The PDK used here is IHP SG13G2 with a modified .lib file: the timing, capacitance and power values were changed, while the .lef, .gds and wire RC files are unchanged. All results below are for the modified .lib, and differ from what the original PDK gives.

===== src/rtl/fpu_scoreboard.sv =====
// Register scoreboard for a dual-lane in-order issue stage: per-GPR result countdowns
// with RAW/WAW hazard detection, sticky illegal-issue flag and a saturating stall counter.
module fpu_scoreboard #(
  parameter int NREG   = 32,
  parameter int MAXLAT = 4
) (
  input  logic            clk,
  input  logic            rst,
  input  logic            interlock,
  input  logic            u_issue_valid,
  input  logic            l_issue_valid,
  input  logic [4:0]      u_rt,
  input  logic [4:0]      l_rt,
  input  logic [2:0]      u_lat,
  input  logic [2:0]      l_lat,
  input  logic [4:0]      u_rs0,
  input  logic [4:0]      u_rs1,
  input  logic [4:0]      l_rs0,
  input  logic [4:0]      l_rs1,
  input  logic            u_rs0_v,
  input  logic            u_rs1_v,
  input  logic            l_rs0_v,
  input  logic            l_rs1_v,
  output logic            issue_stall,
  output logic [NREG-1:0] busy,
  output logic            err,
  output logic [31:0]     stall_cycles
);

  logic [2:0]  cnt_q [NREG];
  logic [2:0]  cnt_d [NREG];
  logic        err_d;
  logic [31:0] stall_d;
  logic        hazard;
  logic        accept, u_acc, l_acc, u_load, l_load;
  logic [2:0]  u_val, l_val;

  function automatic logic lat_legal(logic [2:0] lat);
    return (lat == 3'd1) || (lat == 3'd2) || (lat == 3'd4);
  endfunction

  always_comb begin
    busy = '0;
    for (int i = 1; i < NREG; i++) begin
      busy[i] = (cnt_q[i] != 3'd0);
    end
  end

  // RAW on any read source, WAW when an older write would land after this one.
  always_comb begin
    hazard = 1'b0;
    if (u_rs0_v && busy[u_rs0]) hazard = 1'b1;
    if (u_rs1_v && busy[u_rs1]) hazard = 1'b1;
    if (l_rs0_v && busy[l_rs0]) hazard = 1'b1;
    if (l_rs1_v && busy[l_rs1]) hazard = 1'b1;
    if ((u_lat != 3'd0) && (cnt_q[u_rt] > u_lat)) hazard = 1'b1;
    if ((l_lat != 3'd0) && (cnt_q[l_rt] > l_lat)) hazard = 1'b1;
  end

  assign issue_stall = hazard & (u_issue_valid | l_issue_valid);
  assign accept      = ~interlock & ~issue_stall;
  assign u_acc       = accept & u_issue_valid;
  assign l_acc       = accept & l_issue_valid;
  assign u_load      = u_acc && (u_lat != 3'd0) && (u_rt != 5'd0);
  assign l_load      = l_acc && (l_lat != 3'd0) && (l_rt != 5'd0);
  assign u_val       = lat_legal(u_lat) ? u_lat : 3'(MAXLAT);
  assign l_val       = lat_legal(l_lat) ? l_lat : 3'(MAXLAT);

  // Upper lane is applied last so it wins a same-register collision.
  always_comb begin
    for (int i = 0; i < NREG; i++) begin
      cnt_d[i] = cnt_q[i];
      if (!interlock && (cnt_q[i] != 3'd0)) cnt_d[i] = cnt_q[i] - 3'd1;
      if (l_load && (l_rt == 5'(i))) cnt_d[i] = l_val;
      if (u_load && (u_rt == 5'(i))) cnt_d[i] = u_val;
    end
    cnt_d[0] = 3'd0;
  end

  always_comb begin
    err_d = err;
    if (u_acc && l_acc && (u_lat != 3'd0) && (l_lat != 3'd0) && (u_rt == l_rt) &&
        (u_rt != 5'd0)) err_d = 1'b1;
    if (u_acc && (u_lat != 3'd0) && !lat_legal(u_lat)) err_d = 1'b1;
    if (l_acc && (l_lat != 3'd0) && !lat_legal(l_lat)) err_d = 1'b1;
    if (u_acc && l_acc && (u_lat != 3'd0) && (u_rt != 5'd0) &&
        ((l_rs0_v && (l_rs0 == u_rt)) || (l_rs1_v && (l_rs1 == u_rt)))) err_d = 1'b1;
  end

  always_comb begin
    stall_d = stall_cycles;
    if (issue_stall && !interlock && (stall_cycles != 32'hFFFF_FFFF)) begin
      stall_d = stall_cycles + 32'd1;
    end
  end

  always_ff @(posedge clk or posedge rst) begin
    if (rst) begin
      for (int i = 0; i < NREG; i++) cnt_q[i] <= 3'd0;
      err          <= 1'b0;
      stall_cycles <= '0;
    end else begin
      cnt_q        <= cnt_d;
      err          <= err_d;
      stall_cycles <= stall_d;
    end
  end

endmodule


===== config.mk =====
export PLATFORM = ihp-sg13g2
export DESIGN_NAME = fpu_scoreboard
export DESIGN_NICKNAME = d
export VERILOG_FILES = /design/src/rtl/fpu_scoreboard.sv
export SDC_FILE = /design/constraint.sdc
export NUM_CORES = 1
export LEC_CHECK = 0
export BUFFER_PORTS_ARGS = -buffer_cell sg13g2_buf_2
export CAP_MARGIN = 20
export CORE_ASPECT_RATIO = 0.9
export CORE_MARGIN = 18
export CORE_UTILIZATION = 50
export DETAILED_ROUTE_END_ITERATION = 10
export GPL_ROUTABILITY_DRIVEN = 1
export HOLD_SLACK_MARGIN = 0.12
export LIB_FILES = /design/modified/sg13g2_stdcell_typ_1p20V_25C.lib
export PLACE_DENSITY = 0.71
export SYNTH_ARGS = -nofsm -noshare
export SYNTH_HDL_FRONTEND = slang
export SYNTH_SLANG_ARGS = --single-unit

===== constraint.sdc =====
create_clock -name clk -period 3.1 [get_ports clk]
set_input_delay 0.155 -clock clk [delete_from_list [all_inputs] [get_ports clk]]
set_output_delay 0.155 -clock clk [all_outputs]
set_load 0.03 [all_outputs]

===== ihp-sg13g2_excerpts/config.mk =====
# Some lines of ihp-sg13g2/config.mk
# The design's config.mk overrides what is set with ?=.
export DONT_USE_CELLS += \
sg13g2_lgcp_1 \
sg13g2_sighold \
sg13g2_slgcp_1 \
sg13g2_dfrbp_2
export CORE_MARGIN ?= 17.5
export PLACE_DENSITY ?= 0.65
export MIN_ROUTING_LAYER    ?= Metal2
export MAX_ROUTING_LAYER    ?= Metal5

===== ihp-sg13g2_excerpts/tech.lef =====
# Some lines of ihp-sg13g2/lef/sg13g2_tech.lef
LAYER Metal2
  TYPE ROUTING ;
  DIRECTION VERTICAL ;
  PITCH 0.48 ;
  WIDTH 0.20 ;
END Metal2
LAYER Metal3
  TYPE ROUTING ;
  DIRECTION HORIZONTAL ;
  PITCH 0.42 ;
  WIDTH 0.20 ;
END Metal3
LAYER Metal4
  TYPE ROUTING ;
  DIRECTION VERTICAL ;
  PITCH 0.48 ;
  WIDTH 0.20 ;
END Metal4
LAYER Metal5
  TYPE ROUTING ;
  DIRECTION HORIZONTAL ;
  PITCH 0.42 ;
  WIDTH 0.20 ;
END Metal5
# Some lines of ihp-sg13g2/lef/sg13g2_stdcell.lef
SITE CoreSite
  CLASS CORE ;
  SIZE 0.48 BY 3.78 ;
END CoreSite

===== ihp-sg13g2_excerpts/setRC.tcl =====
# Some lines of ihp-sg13g2/setRC.tcl
# Resistance in kohm and capacitance in pF, per um of wire. Final timing uses extracted values instead.
set_layer_rc -layer Metal2 -resistance 2.53519E-03 -capacitance 1.69121E-04
set_layer_rc -layer Metal3 -resistance 1.54329E-03 -capacitance 1.82832E-04
set_layer_rc -layer Metal4 -resistance 6.31424E-04 -capacitance 1.66454E-04
set_layer_rc -layer Metal5 -resistance 6.84051E-04 -capacitance 8.57431E-05
set_wire_rc -signal -resistance 2.07259E-03 -capacitance 1.73072E-04
set_wire_rc -clock -resistance 2.48603E-03 -capacitance 1.44812E-04

===== ihp-sg13g2_excerpts/modified/cells.lib =====
/* modified .lib (not the original values) */
/* Excerpt of the modified library that the flow read. Cells: for some kinds of gate, the type with
   the most total area after synthesis of the first run. It also covers part of the worst setup path
   after layout of the first run. Some of that path's arcs have their delay table, with only the
   index points near the path's slews and loads. Of an arc's conditions, only those that set its
   delay on the path are kept. Further tables are examples, with their first few index points only.
   Other cells, attributes and tables are omitted. */
/* /design/modified/sg13g2_stdcell_typ_1p20V_25C.lib (modified) */
library (sg13g2_stdcell_typ_1p20V_25C) {
  delay_model : table_lookup;
  capacitive_load_unit (1,pf);
  leakage_power_unit : "1pW";
  time_unit : "1ns";
  voltage_unit : "1V";
  nom_voltage : 1.2;
  power_lut_template (POWER_7x7ds1) {
    variable_1 : input_transition_time;
    variable_2 : total_output_net_capacitance;
  }
  lu_table_template (TIMING_DELAY_7x7ds1) {
    variable_1 : input_net_transition;
    variable_2 : total_output_net_capacitance;
  }
  power_lut_template (passive_POWER_7x1ds1) {
    variable_1 : input_transition_time;
  }
  cell (sg13g2_a21o_1) {
    area : 12.7008;
    cell_leakage_power : 207.368;
    pin (X) {
      direction : "output";
      function : "((A1*A2)+B1)";
    }
    pin (A1) {
      direction : "input";
      capacitance : 0.00217406;
    }
    pin (A2) {
      direction : "input";
      capacitance : 0.00224587;
    }
    pin (B1) {
      direction : "input";
      capacitance : 0.0021053;
    }
  }
  cell (sg13g2_a221oi_1) {
    area : 14.5152;
    pin (Y) {
      direction : "output";
      function : "!((A1*A2)+(B1*B2)+C1)";
      timing () {
        related_pin : "B2";
        timing_sense : negative_unate;
        timing_type : combinational;
        when : "(A1 * !A2 * B1 * !C1)";
        cell_fall (TIMING_DELAY_7x7ds1) {
          index_1 ("0.0186, 0.0966");
          index_2 ("0.001, 0.0234, 0.039");
          values ( \
            "0.0573697, 0.166241, 0.240294", \
            "0.0920078, 0.209438, 0.28407" \
          );
        }
      }
    }
    pin (A1) {
      direction : "input";
      capacitance : 0.00237324;
    }
    pin (A2) {
      direction : "input";
      capacitance : 0.00240198;
    }
    pin (B1) {
      direction : "input";
      capacitance : 0.00233962;
    }
    pin (B2) {
      direction : "input";
      capacitance : 0.00241647;
    }
    pin (C1) {
      direction : "input";
      capacitance : 0.00228472;
    }
  }
  cell (sg13g2_and2_1) {
    area : 9.072;
    cell_leakage_power : 147.243;
    pin (X) {
      direction : "output";
      function : "(A*B)";
      timing () {
        related_pin : "A";
        timing_sense : positive_unate;
        timing_type : combinational;
        cell_rise (TIMING_DELAY_7x7ds1) {
          index_1 ("0.0186, 0.0966, 0.174");
          index_2 ("0.001, 0.0234, 0.039");
          values ( \
            "0.0888387, 0.18101, 0.239572", \
            "0.131973, 0.225448, 0.283908", \
            "0.160279, 0.254861, 0.313624" \
          );
        }
      }
    }
    pin (A) {
      direction : "input";
      capacitance : 0.00226288;
    }
    pin (B) {
      direction : "input";
      capacitance : 0.00225715;
    }
  }
  cell (sg13g2_buf_1) {
    area : 7.2576;
    cell_leakage_power : 114.73;
    pin (X) {
      direction : "output";
      function : "A";
      internal_power () {
        related_pin : "A";
        rise_power (POWER_7x7ds1) {
          index_1 ("0.0186, 0.0966, 0.174");
          index_2 ("0.001, 0.0234, 0.039");
          values ( \
            "0.00645729, 0.00692059, 0.0069087", \
            "0.00615065, 0.00653039, 0.00661718", \
            "0.00619358, 0.00647215, 0.00648189" \
          );
        }
      }
    }
    pin (A) {
      direction : "input";
      capacitance : 0.00194652;
    }
  }
  cell (sg13g2_buf_8) {
    area : 23.5872;
    pin (X) {
      direction : "output";
      function : "A";
      timing () {
        related_pin : "A";
        timing_sense : positive_unate;
        timing_type : combinational;
        cell_rise (TIMING_DELAY_7x7ds1) {
          index_1 ("0.0966, 0.174");
          index_2 ("0.001, 0.1872");
          values ( \
            "0.124592, 0.223034", \
            "0.157307, 0.25836" \
          );
        }
      }
    }
    pin (A) {
      direction : "input";
      capacitance : 0.00736657;
    }
  }
  cell (sg13g2_dfrbpq_1) {
    area : 48.9888;
    cell_leakage_power : 1031.24;
    pin (Q) {
      direction : "output";
      function : "IQ";
    }
    pin (CLK) {
      direction : "input";
      capacitance : 0.00235423;
      internal_power () {
        rise_power (passive_POWER_7x1ds1) {
          index_1 ("0.0186, 0.0966, 0.174");
          values ( \
            "0.0112677, 0.0108737, 0.0109006" \
          );
        }
      }
    }
    pin (D) {
      direction : "input";
      capacitance : 0.00120668;
    }
    pin (RESET_B) {
      direction : "input";
      capacitance : 0.00432366;
    }
    ff (IQ,IQN) {
      clear : "RESET_B'";
      clocked_on : "CLK";
      next_state : "D";
    }
  }
  cell (sg13g2_dfrbpq_2) {
    area : 50.8032;
    pin (Q) {
      direction : "output";
      function : "IQ";
      timing () {
        related_pin : "CLK";
        timing_sense : non_unate;
        timing_type : rising_edge;
        cell_fall (TIMING_DELAY_7x7ds1) {
          index_1 ("0.0186, 0.0966, 0.174");
          index_2 ("0.001, 0.0468");
          values ( \
            "0.190147, 0.261253", \
            "0.232985, 0.304008", \
            "0.261844, 0.332862" \
          );
        }
      }
    }
    pin (CLK) {
      direction : "input";
      capacitance : 0.0023622;
    }
    pin (D) {
      direction : "input";
      capacitance : 0.00120979;
    }
    pin (RESET_B) {
      direction : "input";
      capacitance : 0.00436111;
    }
    ff (IQ,IQN) {
      clear : "RESET_B'";
      clocked_on : "CLK";
      next_state : "D";
    }
  }
  cell (sg13g2_inv_1) {
    area : 5.4432;
    cell_leakage_power : 103.955;
    pin (Y) {
      direction : "output";
      function : "!(A)";
      timing () {
        related_pin : "A";
        timing_sense : negative_unate;
        timing_type : combinational;
        cell_rise (TIMING_DELAY_7x7ds1) {
          index_1 ("0.0186, 0.0966");
          index_2 ("0.001, 0.0234, 0.039");
          values ( \
            "0.0322866, 0.133288, 0.201175", \
            "0.0625384, 0.199985, 0.270577" \
          );
        }
      }
    }
    pin (A) {
      direction : "input";
      capacitance : 0.00266673;
    }
  }
  cell (sg13g2_mux2_1) {
    area : 18.144;
    cell_leakage_power : 330.094;
    pin (X) {
      direction : "output";
      function : "(!S*A0)+(S*A1)";
      timing () {
        related_pin : "S";
        timing_sense : negative_unate;
        timing_type : combinational;
        when : "(A0 * !A1)";
        cell_rise (TIMING_DELAY_7x7ds1) {
          index_1 ("0.0186, 0.0966");
          index_2 ("0.001, 0.0234");
          values ( \
            "0.105161, 0.168172", \
            "0.135465, 0.19857" \
          );
        }
      }
      internal_power () {
        related_pin : "S";
        rise_power (POWER_7x7ds1) {
          index_1 ("0.0186, 0.0966");
          index_2 ("0.001, 0.0234, 0.039");
          values ( \
            "0.0158843, 0.0165504, 0.0165985", \
            "0.0157245, 0.0163568, 0.016459" \
          );
        }
      }
    }
    pin (A0) {
      direction : "input";
      capacitance : 0.00216883;
    }
    pin (A1) {
      direction : "input";
      capacitance : 0.00225;
    }
    pin (S) {
      direction : "input";
      capacitance : 0.00393924;
    }
  }
  cell (sg13g2_nand3_1) {
    area : 9.072;
    cell_leakage_power : 130.777;
    pin (Y) {
      direction : "output";
      function : "!(A*B*C)";
    }
    pin (A) {
      direction : "input";
      capacitance : 0.002563;
    }
    pin (B) {
      direction : "input";
      capacitance : 0.00267845;
    }
    pin (C) {
      direction : "input";
      capacitance : 0.00265146;
    }
  }
  cell (sg13g2_nand4_1) {
    area : 10.8864;
    pin (Y) {
      direction : "output";
      function : "!(A*B*C*D)";
      timing () {
        related_pin : "B";
        timing_sense : negative_unate;
        timing_type : combinational;
        cell_fall (TIMING_DELAY_7x7ds1) {
          index_1 ("0.0186, 0.0966, 0.174");
          index_2 ("0.001, 0.0234, 0.039");
          values ( \
            "0.120367, 0.421145, 0.627889", \
            "0.164107, 0.47527, 0.683029", \
            "0.195256, 0.526596, 0.735882" \
          );
        }
      }
    }
    pin (A) {
      direction : "input";
      capacitance : 0.00255522;
    }
    pin (B) {
      direction : "input";
      capacitance : 0.0026792;
    }
    pin (C) {
      direction : "input";
      capacitance : 0.00269587;
    }
    pin (D) {
      direction : "input";
      capacitance : 0.00266941;
    }
  }
  cell (sg13g2_nor2b_1) {
    area : 9.072;
    cell_leakage_power : 174.546;
    pin (Y) {
      direction : "output";
      function : "!(A+!B_N)";
    }
    pin (A) {
      direction : "input";
      capacitance : 0.00344971;
    }
    pin (B_N) {
      direction : "input";
      capacitance : 0.0026738;
    }
  }
  cell (sg13g2_nor3_2) {
    area : 16.3296;
    pin (Y) {
      direction : "output";
      function : "!(A+B+C)";
      timing () {
        related_pin : "B";
        timing_sense : negative_unate;
        timing_type : combinational;
        cell_rise (TIMING_DELAY_7x7ds1) {
          index_1 ("0.0186, 0.0966");
          index_2 ("0.001, 0.0468");
          values ( \
            "0.0621096, 0.258619", \
            "0.0856739, 0.286548" \
          );
        }
      }
    }
    pin (A) {
      direction : "input";
      capacitance : 0.00679643;
    }
    pin (B) {
      direction : "input";
      capacitance : 0.00678712;
    }
    pin (C) {
      direction : "input";
      capacitance : 0.00657478;
    }
  }
  cell (sg13g2_o21ai_1) {
    area : 9.072;
    cell_leakage_power : 165.898;
    pin (Y) {
      direction : "output";
      function : "!((A1+A2)*B1)";
      timing () {
        related_pin : "A1";
        timing_sense : negative_unate;
        timing_type : combinational;
        cell_rise (TIMING_DELAY_7x7ds1) {
          index_1 ("0.0186, 0.0966, 0.174");
          index_2 ("0.001, 0.0234");
          values ( \
            "0.098257, 0.328732", \
            "0.140162, 0.376367", \
            "0.167409, 0.417135" \
          );
        }
      }
    }
    pin (A1) {
      direction : "input";
      capacitance : 0.00306811;
    }
    pin (A2) {
      direction : "input";
      capacitance : 0.00303995;
    }
    pin (B1) {
      direction : "input";
      capacitance : 0.00292076;
    }
  }
  cell (sg13g2_or3_1) {
    area : 12.7008;
    cell_leakage_power : 274.327;
    pin (X) {
      direction : "output";
      function : "(A+B+C)";
      timing () {
        related_pin : "A";
        timing_sense : positive_unate;
        timing_type : combinational;
        cell_rise (TIMING_DELAY_7x7ds1) {
          index_1 ("0.0186, 0.0966");
          index_2 ("0.001, 0.0234, 0.039");
          values ( \
            "0.0587463, 0.120299, 0.160075", \
            "0.0959522, 0.157864, 0.197604" \
          );
        }
      }
    }
    pin (A) {
      direction : "input";
      capacitance : 0.00233481;
    }
    pin (B) {
      direction : "input";
      capacitance : 0.00227487;
    }
    pin (C) {
      direction : "input";
      capacitance : 0.00216277;
    }
  }
  cell (sg13g2_tielo) {
    area : 7.2576;
    cell_leakage_power : 120.902;
    pin (L_LO) {
      direction : "output";
      function : "0";
    }
  }
  cell (sg13g2_xnor2_1) {
    area : 14.5152;
    cell_leakage_power : 305.784;
    pin (Y) {
      direction : "output";
      function : "!(A^B)";
      timing () {
        related_pin : "A";
        timing_sense : non_unate;
        timing_type : combinational;
        cell_rise (TIMING_DELAY_7x7ds1) {
          index_1 ("0.0186, 0.0966, 0.174");
          index_2 ("0.001, 0.0234");
          values ( \
            "0.0658193, 0.225562", \
            "0.0991447, 0.264485", \
            "0.119847, 0.298104" \
          );
        }
      }
    }
    pin (A) {
      direction : "input";
      capacitance : 0.00539692;
    }
    pin (B) {
      direction : "input";
      capacitance : 0.00488478;
    }
  }
}

(results with the modified .lib)
* Use of the excerpt's cells after synthesis of the first run
** Cells by type
- dfrbpq_1 :: count 126, area 6172.6 um^2
- mux2_1 :: count 243, area 4409.0 um^2
- buf_1 :: count 178, area 1291.9 um^2
- nor2b_1 :: count 95, area 861.8 um^2
- nand3_1 :: count 52, area 471.7 um^2
- nand4_1 :: count 40, area 435.5 um^2
- a21o_1 :: count 34, area 431.8 um^2
- nor3_2 :: count 24, area 391.9 um^2
- xnor2_1 :: count 24, area 348.4 um^2
- inv_1 :: count 55, area 299.4 um^2
- buf_8 :: count 12, area 283.0 um^2
- a221oi_1 :: count 19, area 275.8 um^2
- and2_1 :: count 22, area 199.6 um^2
- o21ai_1 :: count 18, area 163.3 um^2
- or3_1 :: count 10, area 127.0 um^2
- tielo :: count 1, area 7.3 um^2
- types not in the excerpt (22) :: count 464, area 6145.1 um^2
- total :: count 1417, area 22315.0 um^2

* Cell delays on the worst setup path of the routed design of the first run
Extracted parasitics: loads include the wires, and delays are computed at the effective capacitance, not at the whole load.
** Launch
- Kind :: reg-to-reg
- Clock arrival at the launching flip-flop :: 0.4952 ns
** Arc by arc
- dfrbpq_2 :: timing arc CLK to Q, edge in and out rise to fall, input wire delay 0.0000 ns, input slew 0.0326 ns, output load 0.0398 pF, cell delay 0.2578 ns, output arrival 0.7530 ns
- nor3_2 :: timing arc B to Y, edge in and out fall to rise, input wire delay 0.0002 ns, input slew 0.0839 ns, output load 0.0230 pF, cell delay 0.1776 ns, output arrival 0.9308 ns
- buf_2 :: timing arc A to X, edge in and out rise to rise, input wire delay 0.0005 ns, input slew 0.1702 ns, output load 0.0203 pF, cell delay 0.1954 ns, output arrival 1.1267 ns
- mux4_1 :: timing arc A2 to X, edge in and out rise to rise, input wire delay 0.0004 ns, input slew 0.0739 ns, output load 0.0067 pF, cell delay 0.1703 ns, output arrival 1.2974 ns
- a221oi_1 :: timing arc B2 to Y, edge in and out rise to fall, input wire delay 0.0001 ns, input slew 0.0444 ns, output load 0.0152 pF, cell delay 0.1393 ns, output arrival 1.4367 ns
- a221oi_1 :: timing arc B2 to Y, edge in and out fall to rise, input wire delay 0.0003 ns, input slew 0.1510 ns, output load 0.0048 pF, cell delay 0.2134 ns, output arrival 1.6504 ns
- nand4_1 :: timing arc B to Y, edge in and out rise to fall, input wire delay 0.0000 ns, input slew 0.1550 ns, output load 0.0048 pF, cell delay 0.2427 ns, output arrival 1.8932 ns
- buf_2 :: timing arc A to X, edge in and out fall to fall, input wire delay 0.0000 ns, input slew 0.1726 ns, output load 0.0138 pF, cell delay 0.1845 ns, output arrival 2.0777 ns
- a221oi_1 :: timing arc B2 to Y, edge in and out fall to rise, input wire delay 0.0003 ns, input slew 0.0508 ns, output load 0.0058 pF, cell delay 0.1868 ns, output arrival 2.2649 ns
- buf_2 :: timing arc A to X, edge in and out rise to rise, input wire delay 0.0000 ns, input slew 0.1653 ns, output load 0.0298 pF, cell delay 0.2134 ns, output arrival 2.4783 ns
- buf_8 :: timing arc A to X, edge in and out rise to rise, input wire delay 0.0001 ns, input slew 0.0973 ns, output load 0.0254 pF, cell delay 0.1377 ns, output arrival 2.6161 ns
- buf_16 :: timing arc A to X, edge in and out rise to rise, input wire delay 0.0006 ns, input slew 0.0387 ns, output load 0.0457 pF, cell delay 0.0989 ns, output arrival 2.7156 ns
- buf_1 :: timing arc A to X, edge in and out rise to rise, input wire delay 0.0009 ns, input slew 0.0341 ns, output load 0.0069 pF, cell delay 0.0977 ns, output arrival 2.8142 ns
- nand4_1 :: timing arc B to Y, edge in and out rise to fall, input wire delay 0.0001 ns, input slew 0.0495 ns, output load 0.0105 pF, cell delay 0.2666 ns, output arrival 3.0809 ns
- buf_2 :: timing arc A to X, edge in and out fall to fall, input wire delay 0.0002 ns, input slew 0.2800 ns, output load 0.0210 pF, cell delay 0.2311 ns, output arrival 3.3122 ns
- mux2_1 :: timing arc S to X, edge in and out fall to rise, input wire delay 0.0002 ns, input slew 0.0689 ns, output load 0.0016 pF, cell delay 0.1263 ns, output arrival 3.4386 ns
** At the end point
- Arrival :: 3.4386 ns
- Required time :: 3.4621 ns
- Setup slack :: 0.0234 ns

(results with the modified .lib)
==> results of run 1 <==
[worst reg2reg max path, stage delays in order (launching register included)]
cell	delay (ns)
dfrbpq_2	0.26
nor3_2	0.18
buf_2	0.20
mux4_1	0.17
a221oi_1	0.14
a221oi_1	0.21
nand4_1	0.24
buf_2	0.18
a221oi_1	0.19
buf_2	0.21
buf_8	0.14
buf_16	0.10
buf_1	0.10
nand4_1	0.27
buf_2	0.23
mux2_1	0.13
[through the flow]
stage	hold WS, ns	TNS [ns]	cells
2_1_floorplan	0.404	0	1417
3_3_place_gp	0.322	-0.528	1531
3_5_place_dp	0.324	-0.818	1531
4_1_cts	0.123	-0.0127	1623
5_1_grt	0.159	-2.55	1655
6_report	0.148	0	1655
[worst max-delay path by stage]
stage          startpoint     endpoint  slack (ns)  cells past startpoint
6_report        cnt_q[79]    cnt_q[58]        0.02                     15
3_5_place_dp    cnt_q[71]    cnt_q[57]       -0.07                     14
5_1_grt         cnt_q[68]  issue_stall       -0.12                     13
4_1_cts         cnt_q[65]  issue_stall       -0.01                     13
2_1_floorplan     l_rt[0]    cnt_q[36]        0.45                     16
3_3_place_gp      u_rt[1]    cnt_q[58]       -0.05                     15
[logic make-up (layout without fill, tap and decap cells)]
group | count (synthesis) | count (layout) | share of synthesized area, %
xor+xnor | 46 | 46 | 2.99
flops | 126 | 126 | 27.7
mux | 301 | 301 | 29.7
simple gates | 506 | 506 | 21.7
compound gates | 109 | 109 | 5.50
other cells | 1 | 1 | 0.0325
buf+inv | 328 | 566 | 12.5
[cell type report]
type | count | area, um^2
timing repair buffer | 454 | 3850
multi-input combinational | 962 | 13500
sequential | 126 | 6210
clock buffer | 49 | 1500
clock inverter | 2 | 10.9
fill | 2266 | 18200
inverter | 61 | 347
tie | 1 | 7.26
[power by group through the flow]
stage / clock network, mW / registers [mW] / logic, mW
after floorplan: 0 / 2.71 / 2.42
after global placement: 0 / 2.78 / 3.02
after detailed placement: 0 / 2.78 / 3.05
after CTS: 2.34 / 2.76 / 3.19
after global routing: 2.43 / 2.79 / 3.66
final: 2.34 / 2.77 / 3.47
[synthesized netlist by cell type, drive strengths merged, types with 23 or more instances]
cell type,count
nor2b,95
nor2,79
xnor2,24
a21o,34
nand3,52
nand2,25
and2,23
mux4,58
nand2b,28
inv,61
dfrbpq,126
nor3,111
buf,267
mux2,243
nand4,40
a21oi,31
[what timing repair did]
action	CTS	global route
cloned	0	0
endpoints found under the setup margin	34	82
hold buffers	1	0
endpoints found under the hold margin	1	0
pin swaps	14	25
setup buffers	40	38
resized for setup	14	70
[sequential cells by signal, indices dropped and copies added (netlist names)]
register,cells
err,1
stall_cycles,32
cnt_q,93
[per-layer routing]
metal	share of wire, %	vias to the layer above	global-route usage (%)
Metal1	-	5508	-
Metal2	46	5431	28.3
Metal3	47	593	20.7
Metal4	7.2	19	0.566
Metal5	0.36	-	0.0456
==> flow_summary.ini, run 1 <==
[worst_setup_path]
crit_type = reg -> reg
cp_slowest_cell = nand4_1
path_buf_inv = 7
end_kind = flop
crit_family = buffers and inverters
worstPathRequired_ns = 3.46
cp_common_cell = buf_2
r2r-start = cnt_q[79]
r2r_slack_ns = 0.02
ff2ff_path_depth = 15
critPathLaunchType = flop
arrival_ns = 3.44
crit_chain = nor3_2 -> buf_2 -> mux4_1 -> a221oi_1 -> a221oi_1 -> nand4_1 -> buf_2 -> a221oi_1 -> buf_2 -> buf_8 -> buf_16 -> buf_1 -> nand4_1 -> buf_2 -> mux2_1
reg2reg_to = cnt_q[58]
cp_slowest_stage_delay_ns = 0.27
crit_fanout = 8

[clock_tree]
clk_latency_ns = 0.50
clk_pin_slew_worst_paths_ns = 0.03
root_buffer = buf_8
clock_sinks = 126
numCtsBuffers = 49
tritoncts = built
clk_path_buf_depth = 3
h-tree-depth = 5

[synthesis]
seq_area_frac_synth_pct = 27.7
synth_nets = 1462
yosysTopAreaCellShare_pct = 27.7
ys.warnings.count = 1
ys.flop_type = dfrbpq_1
synth_area_mm2 = 0.0223
yosysTopAreaCell = dfrbpq_1
synth_area_leaders = dfrbpq_1 28%, mux2_1 20%, mux4_1 9.9%
syn_inst = 1417
syn_area_per_cell_um2 = 15.7
ys_types = 38
synth-seq-cells = 126

[power_and_ir_drop]
netSwitchingFraction_pct = 26.2
p_int_mw = 6.33
combPwrFrac_pct = 40.4
p_seq_share_pct = 32.3
clock_power_share_pct = 27.3
total_power_mw = 8.58
p_per_area_mw_per_mm2 = 337
p_leak_nw = 2510
peakVddDrop_v = 0.00412
p_sw_mw = 2.25

[grt]
grt_pass1_wl_um = 84800
grt-ovfl-total = 0
grt_usage_pct = 12.2
grt_max_degree = 17
grt_pass1_vias = 11219
antenna_found_initial = 0

[route]
drtAntennaViolNets = 0
wl_per_cell_um = 35.1
wl_metal4_um = 4170
vias = 11551
drt-metal2-wl_um = 26600
avgViaCountPerCell = 6.98
drc = 0
wirelength_um = 58100
drt-initial-drc-count = 955
firstDrtPassIters = 5
wl_metal3_um = 27100

[placed_design]
numPortBuffers = 109
postPlaceCellArea_mm2 = 0.0229
dp_slack_ns = -0.0686
gp_congestion = 0.552
dpl.hpwl_um = 44700

[layout]
final_net_count = 1700
design_area_mm2 = 0.0255
drive_gt1_share_pct = 19.6
antennaDiodeCount = 0
layout_commonest_cell = buf_1
mostFrequentLayoutCells = 264 x buf_1, 243 x mux2_1, 176 x buf_2, 108 x dfrbpq_1, 95 x nor2b_1
final_util_pct = 58.3
area_delta_synth_final_pct = 14.2

[sta]
timing.final.crit_share_pct = 99.2
slew_headroom_pct = 78.0
rsz0062_at_grt = true
worst_slack_ns = 0.0234
finalHoldViolCount = 0
skew_ns = 0.0187
tightest_slew_ns = 0.552
drv_slew = 0
drv_fanout = 1
min_period_ns = 3.08
max_freq_mhz = 325
finalSetupViolCount = 0

[hold_path]
hp-start = l_lat[0]
hold_class = in -> reg
whs_endpoint = cnt_q[28]
min_path_cells = 4

[floorplan]
start_util_pct = 51.1
num_rows = 52
ios = 111
die_w_um = 259
taps = 0
die_h_um = 236
core_mm2 = 0.0437
dieArea_mm2 = 0.0612

[outcome]
outcome = complete, but fails checks
violations = max-fanout violations

[flow_run]
maxCapViolations = 0
No activity file was read; power rests on OpenSTA's default activity.
==> run 2: changes to the inputs <==
--- a/config.mk
+++ b/config.mk
@@ -5,7 +5,7 @@
 export SDC_FILE = /design/constraint.sdc
 export NUM_CORES = 1
 export LEC_CHECK = 0
-export BUFFER_PORTS_ARGS = -buffer_cell sg13g2_buf_2
+export BUFFER_PORTS_ARGS = -buffer_cell sg13g2_buf_1
 export CAP_MARGIN = 20
 export CORE_ASPECT_RATIO = 0.9
 export CORE_MARGIN = 18
(results with the modified .lib)
==> flow_summary.ini, run 2 (synthesis results as in run 1) <==
[power_and_ir_drop]
peakVddDrop_v = 0.00408
p_per_area_mw_per_mm2 = 333
p_leak_nw = 2560
total_power_mw = 8.31

[grt]
grt-ovfl-total = 0
grt_pass1_wl_um = 84700
grt_max_degree = 17
grt_pass1_vias = 11148
grt_usage_pct = 12.2
antenna_found_initial = 0

[placed_design]
dpl.hpwl_um = 45400
gp_congestion = 0.549
numPortBuffers = 109

[sta]
tightest_slew_ns = 0.711
rsz0062_at_grt = true
slew_headroom_pct = 71.6
drv_slew = 0
timing.final.crit_share_pct = 96.9
finalHoldViolCount = 0
tns_ns = 0
max_freq_mhz = 333
min_period_ns = 3.00
drv_fanout = 1
skew_ns = 0.0206
finalSetupViolCount = 0

[outcome]
violations = max-fanout violations
outcome = complete, but fails checks

[route]
vias = 11632
drtAntennaViolNets = 0
drt-initial-drc-count = 953
wirelength_um = 57900
avgViaCountPerCell = 7.06
firstDrtPassIters = 5
wl_per_cell_um = 35.1
drc = 0

[floorplan]
die_h_um = 236
taps = 0
ios = 111
core_mm2 = 0.0437
dieArea_mm2 = 0.0612
start_util_pct = 51.1
die_w_um = 259
num_rows = 52

[worst_setup_path]
r2r_slack_ns = 0.1
critPathLaunchType = flop
crit_type = reg -> reg
ff2ff_path_depth = 14
worstPathRequired_ns = 3.45
crit_fanout = 7
r2r-start = cnt_q[44]
end_kind = flop
reg2reg_to = cnt_q[37]
arrival_ns = 3.35

[layout]
area_delta_synth_final_pct = 11.7
final_util_pct = 57.1
drive_gt1_share_pct = 10.9
final_net_count = 1693
largest-register = cnt_q
mostFrequentLayoutCells = 365 x buf_1, 243 x mux2_1, 121 x dfrbpq_1, 95 x nor2b_1, 80 x nor3_1
antennaDiodeCount = 0
largest_reg_flops = 93
layout_commonest_cell = buf_1
largest_registers = cnt_q (93), stall_cycles (32), err (1)

[hold_path]
whs_endpoint = err
hp-start = interlock
hold_class = in -> reg
min_path_cells = 4

[clock_tree]
tritoncts = built
clk_latency_ns = 0.50
numCtsBuffers = 49
clock_sinks = 126
clk_pin_slew_worst_paths_ns = 0.03
clk_path_buf_depth = 3
root_buffer = buf_8
h-tree-depth = 5

[flow_run]
maxCapViolations = 0
-- run 2: cell types whose count changed in the layout (fill, tap and decap cells not counted), moves of 2 or more --
cell      before  now
buf_2        176   73
buf_1        264  365
nor3_1        65   80
nor3_2        46   31
dfrbpq_1     108  121
dfrbpq_2      18    5
buf_8         41   37
a21oi_1       29   31
a21oi_2        2    0
buf_16        18   16
nor2_1        74   76
nor2_2         5    3
-- run 2: final cells by class --
cell class | instances | area, um^2
inverters | 61 | 345
clock inverters | 2 | 10.9
clock buffers | 49 | 1500
flip-flops and latches | 126 | 6180
tie cells | 1 | 7.26
multi-input cells | 962 | 13400
fillers | 2313 | 18800
repair buffers | 447 | 3480
-- run 2: repair_timing --
item	in CTS	in global routing
hold buffers	1	0
setup buffers	10	30
endpoints found under the setup margin	1	30
cloned	0	0
pin swaps	4	19
resized for setup	5	24
hold endpoints to repair	1	0
-- run 2: worst max-delay path by stage --
| stage | to | slack (ns) | start | cells after the start |
|---|---|---|---|---|
| after floorplan | cnt_q[36] | 0.45 | l_rt[0] | 16 |
| after global placement | cnt_q[62] | -0.05 | u_rt[1] | 16 |
| after detailed placement | cnt_q[49] | -0.11 | u_rt[1] | 15 |
| after CTS | issue_stall | 0.01 | cnt_q[90] | 13 |
| after global routing | stall_cycles[24] | -0.05 | cnt_q[74] | 16 |
| final | cnt_q[37] | 0.1 | cnt_q[44] | 14 |
-- run 2: layer usage --
layer	global-route usage (%)	wire, um	vias up
Metal1	-	-	5494
Metal2	28.3	26500	5517
Metal3	20.7	26900	584
Metal4	0.269	3870	37
Metal5	0.256	613	-
-- run 2: where the power goes --
part           total (mW)  switching (mW)  internal, mW
logic                3.21            1.41          1.80
clock network        2.33           0.600          1.73
registers            2.77           0.173          2.60
total                8.31            2.18          6.13
-- run 2: metrics by stage --
step                      setup WS, ns  hold slack [ns]  std cells  instance area, um^2
after floorplan                  0.450            0.404       1417                22300
after global placement         -0.0541            0.319       1556                23000
after detailed placement        -0.109            0.325       1556                23000
after CTS                       0.0128            0.193       1618                24600
after global routing           -0.0506            0.219       1648                24900
final                           0.0967            0.232       1648                24900
-- run 2: critical path, cell delays in order, from the launching register on --
cell	delay, ns
dfrbpq_1	0.28
nor3_2	0.29
mux4_1	0.24
mux2_1	0.10
nor3_1	0.04
nor4_1	0.17
nand4_1	0.28
buf_2	0.20
buf_1	0.10
buf_1	0.10
a21o_1	0.23
buf_2	0.21
nor3_1	0.30
mux2_1	0.22
mux2_1	0.10
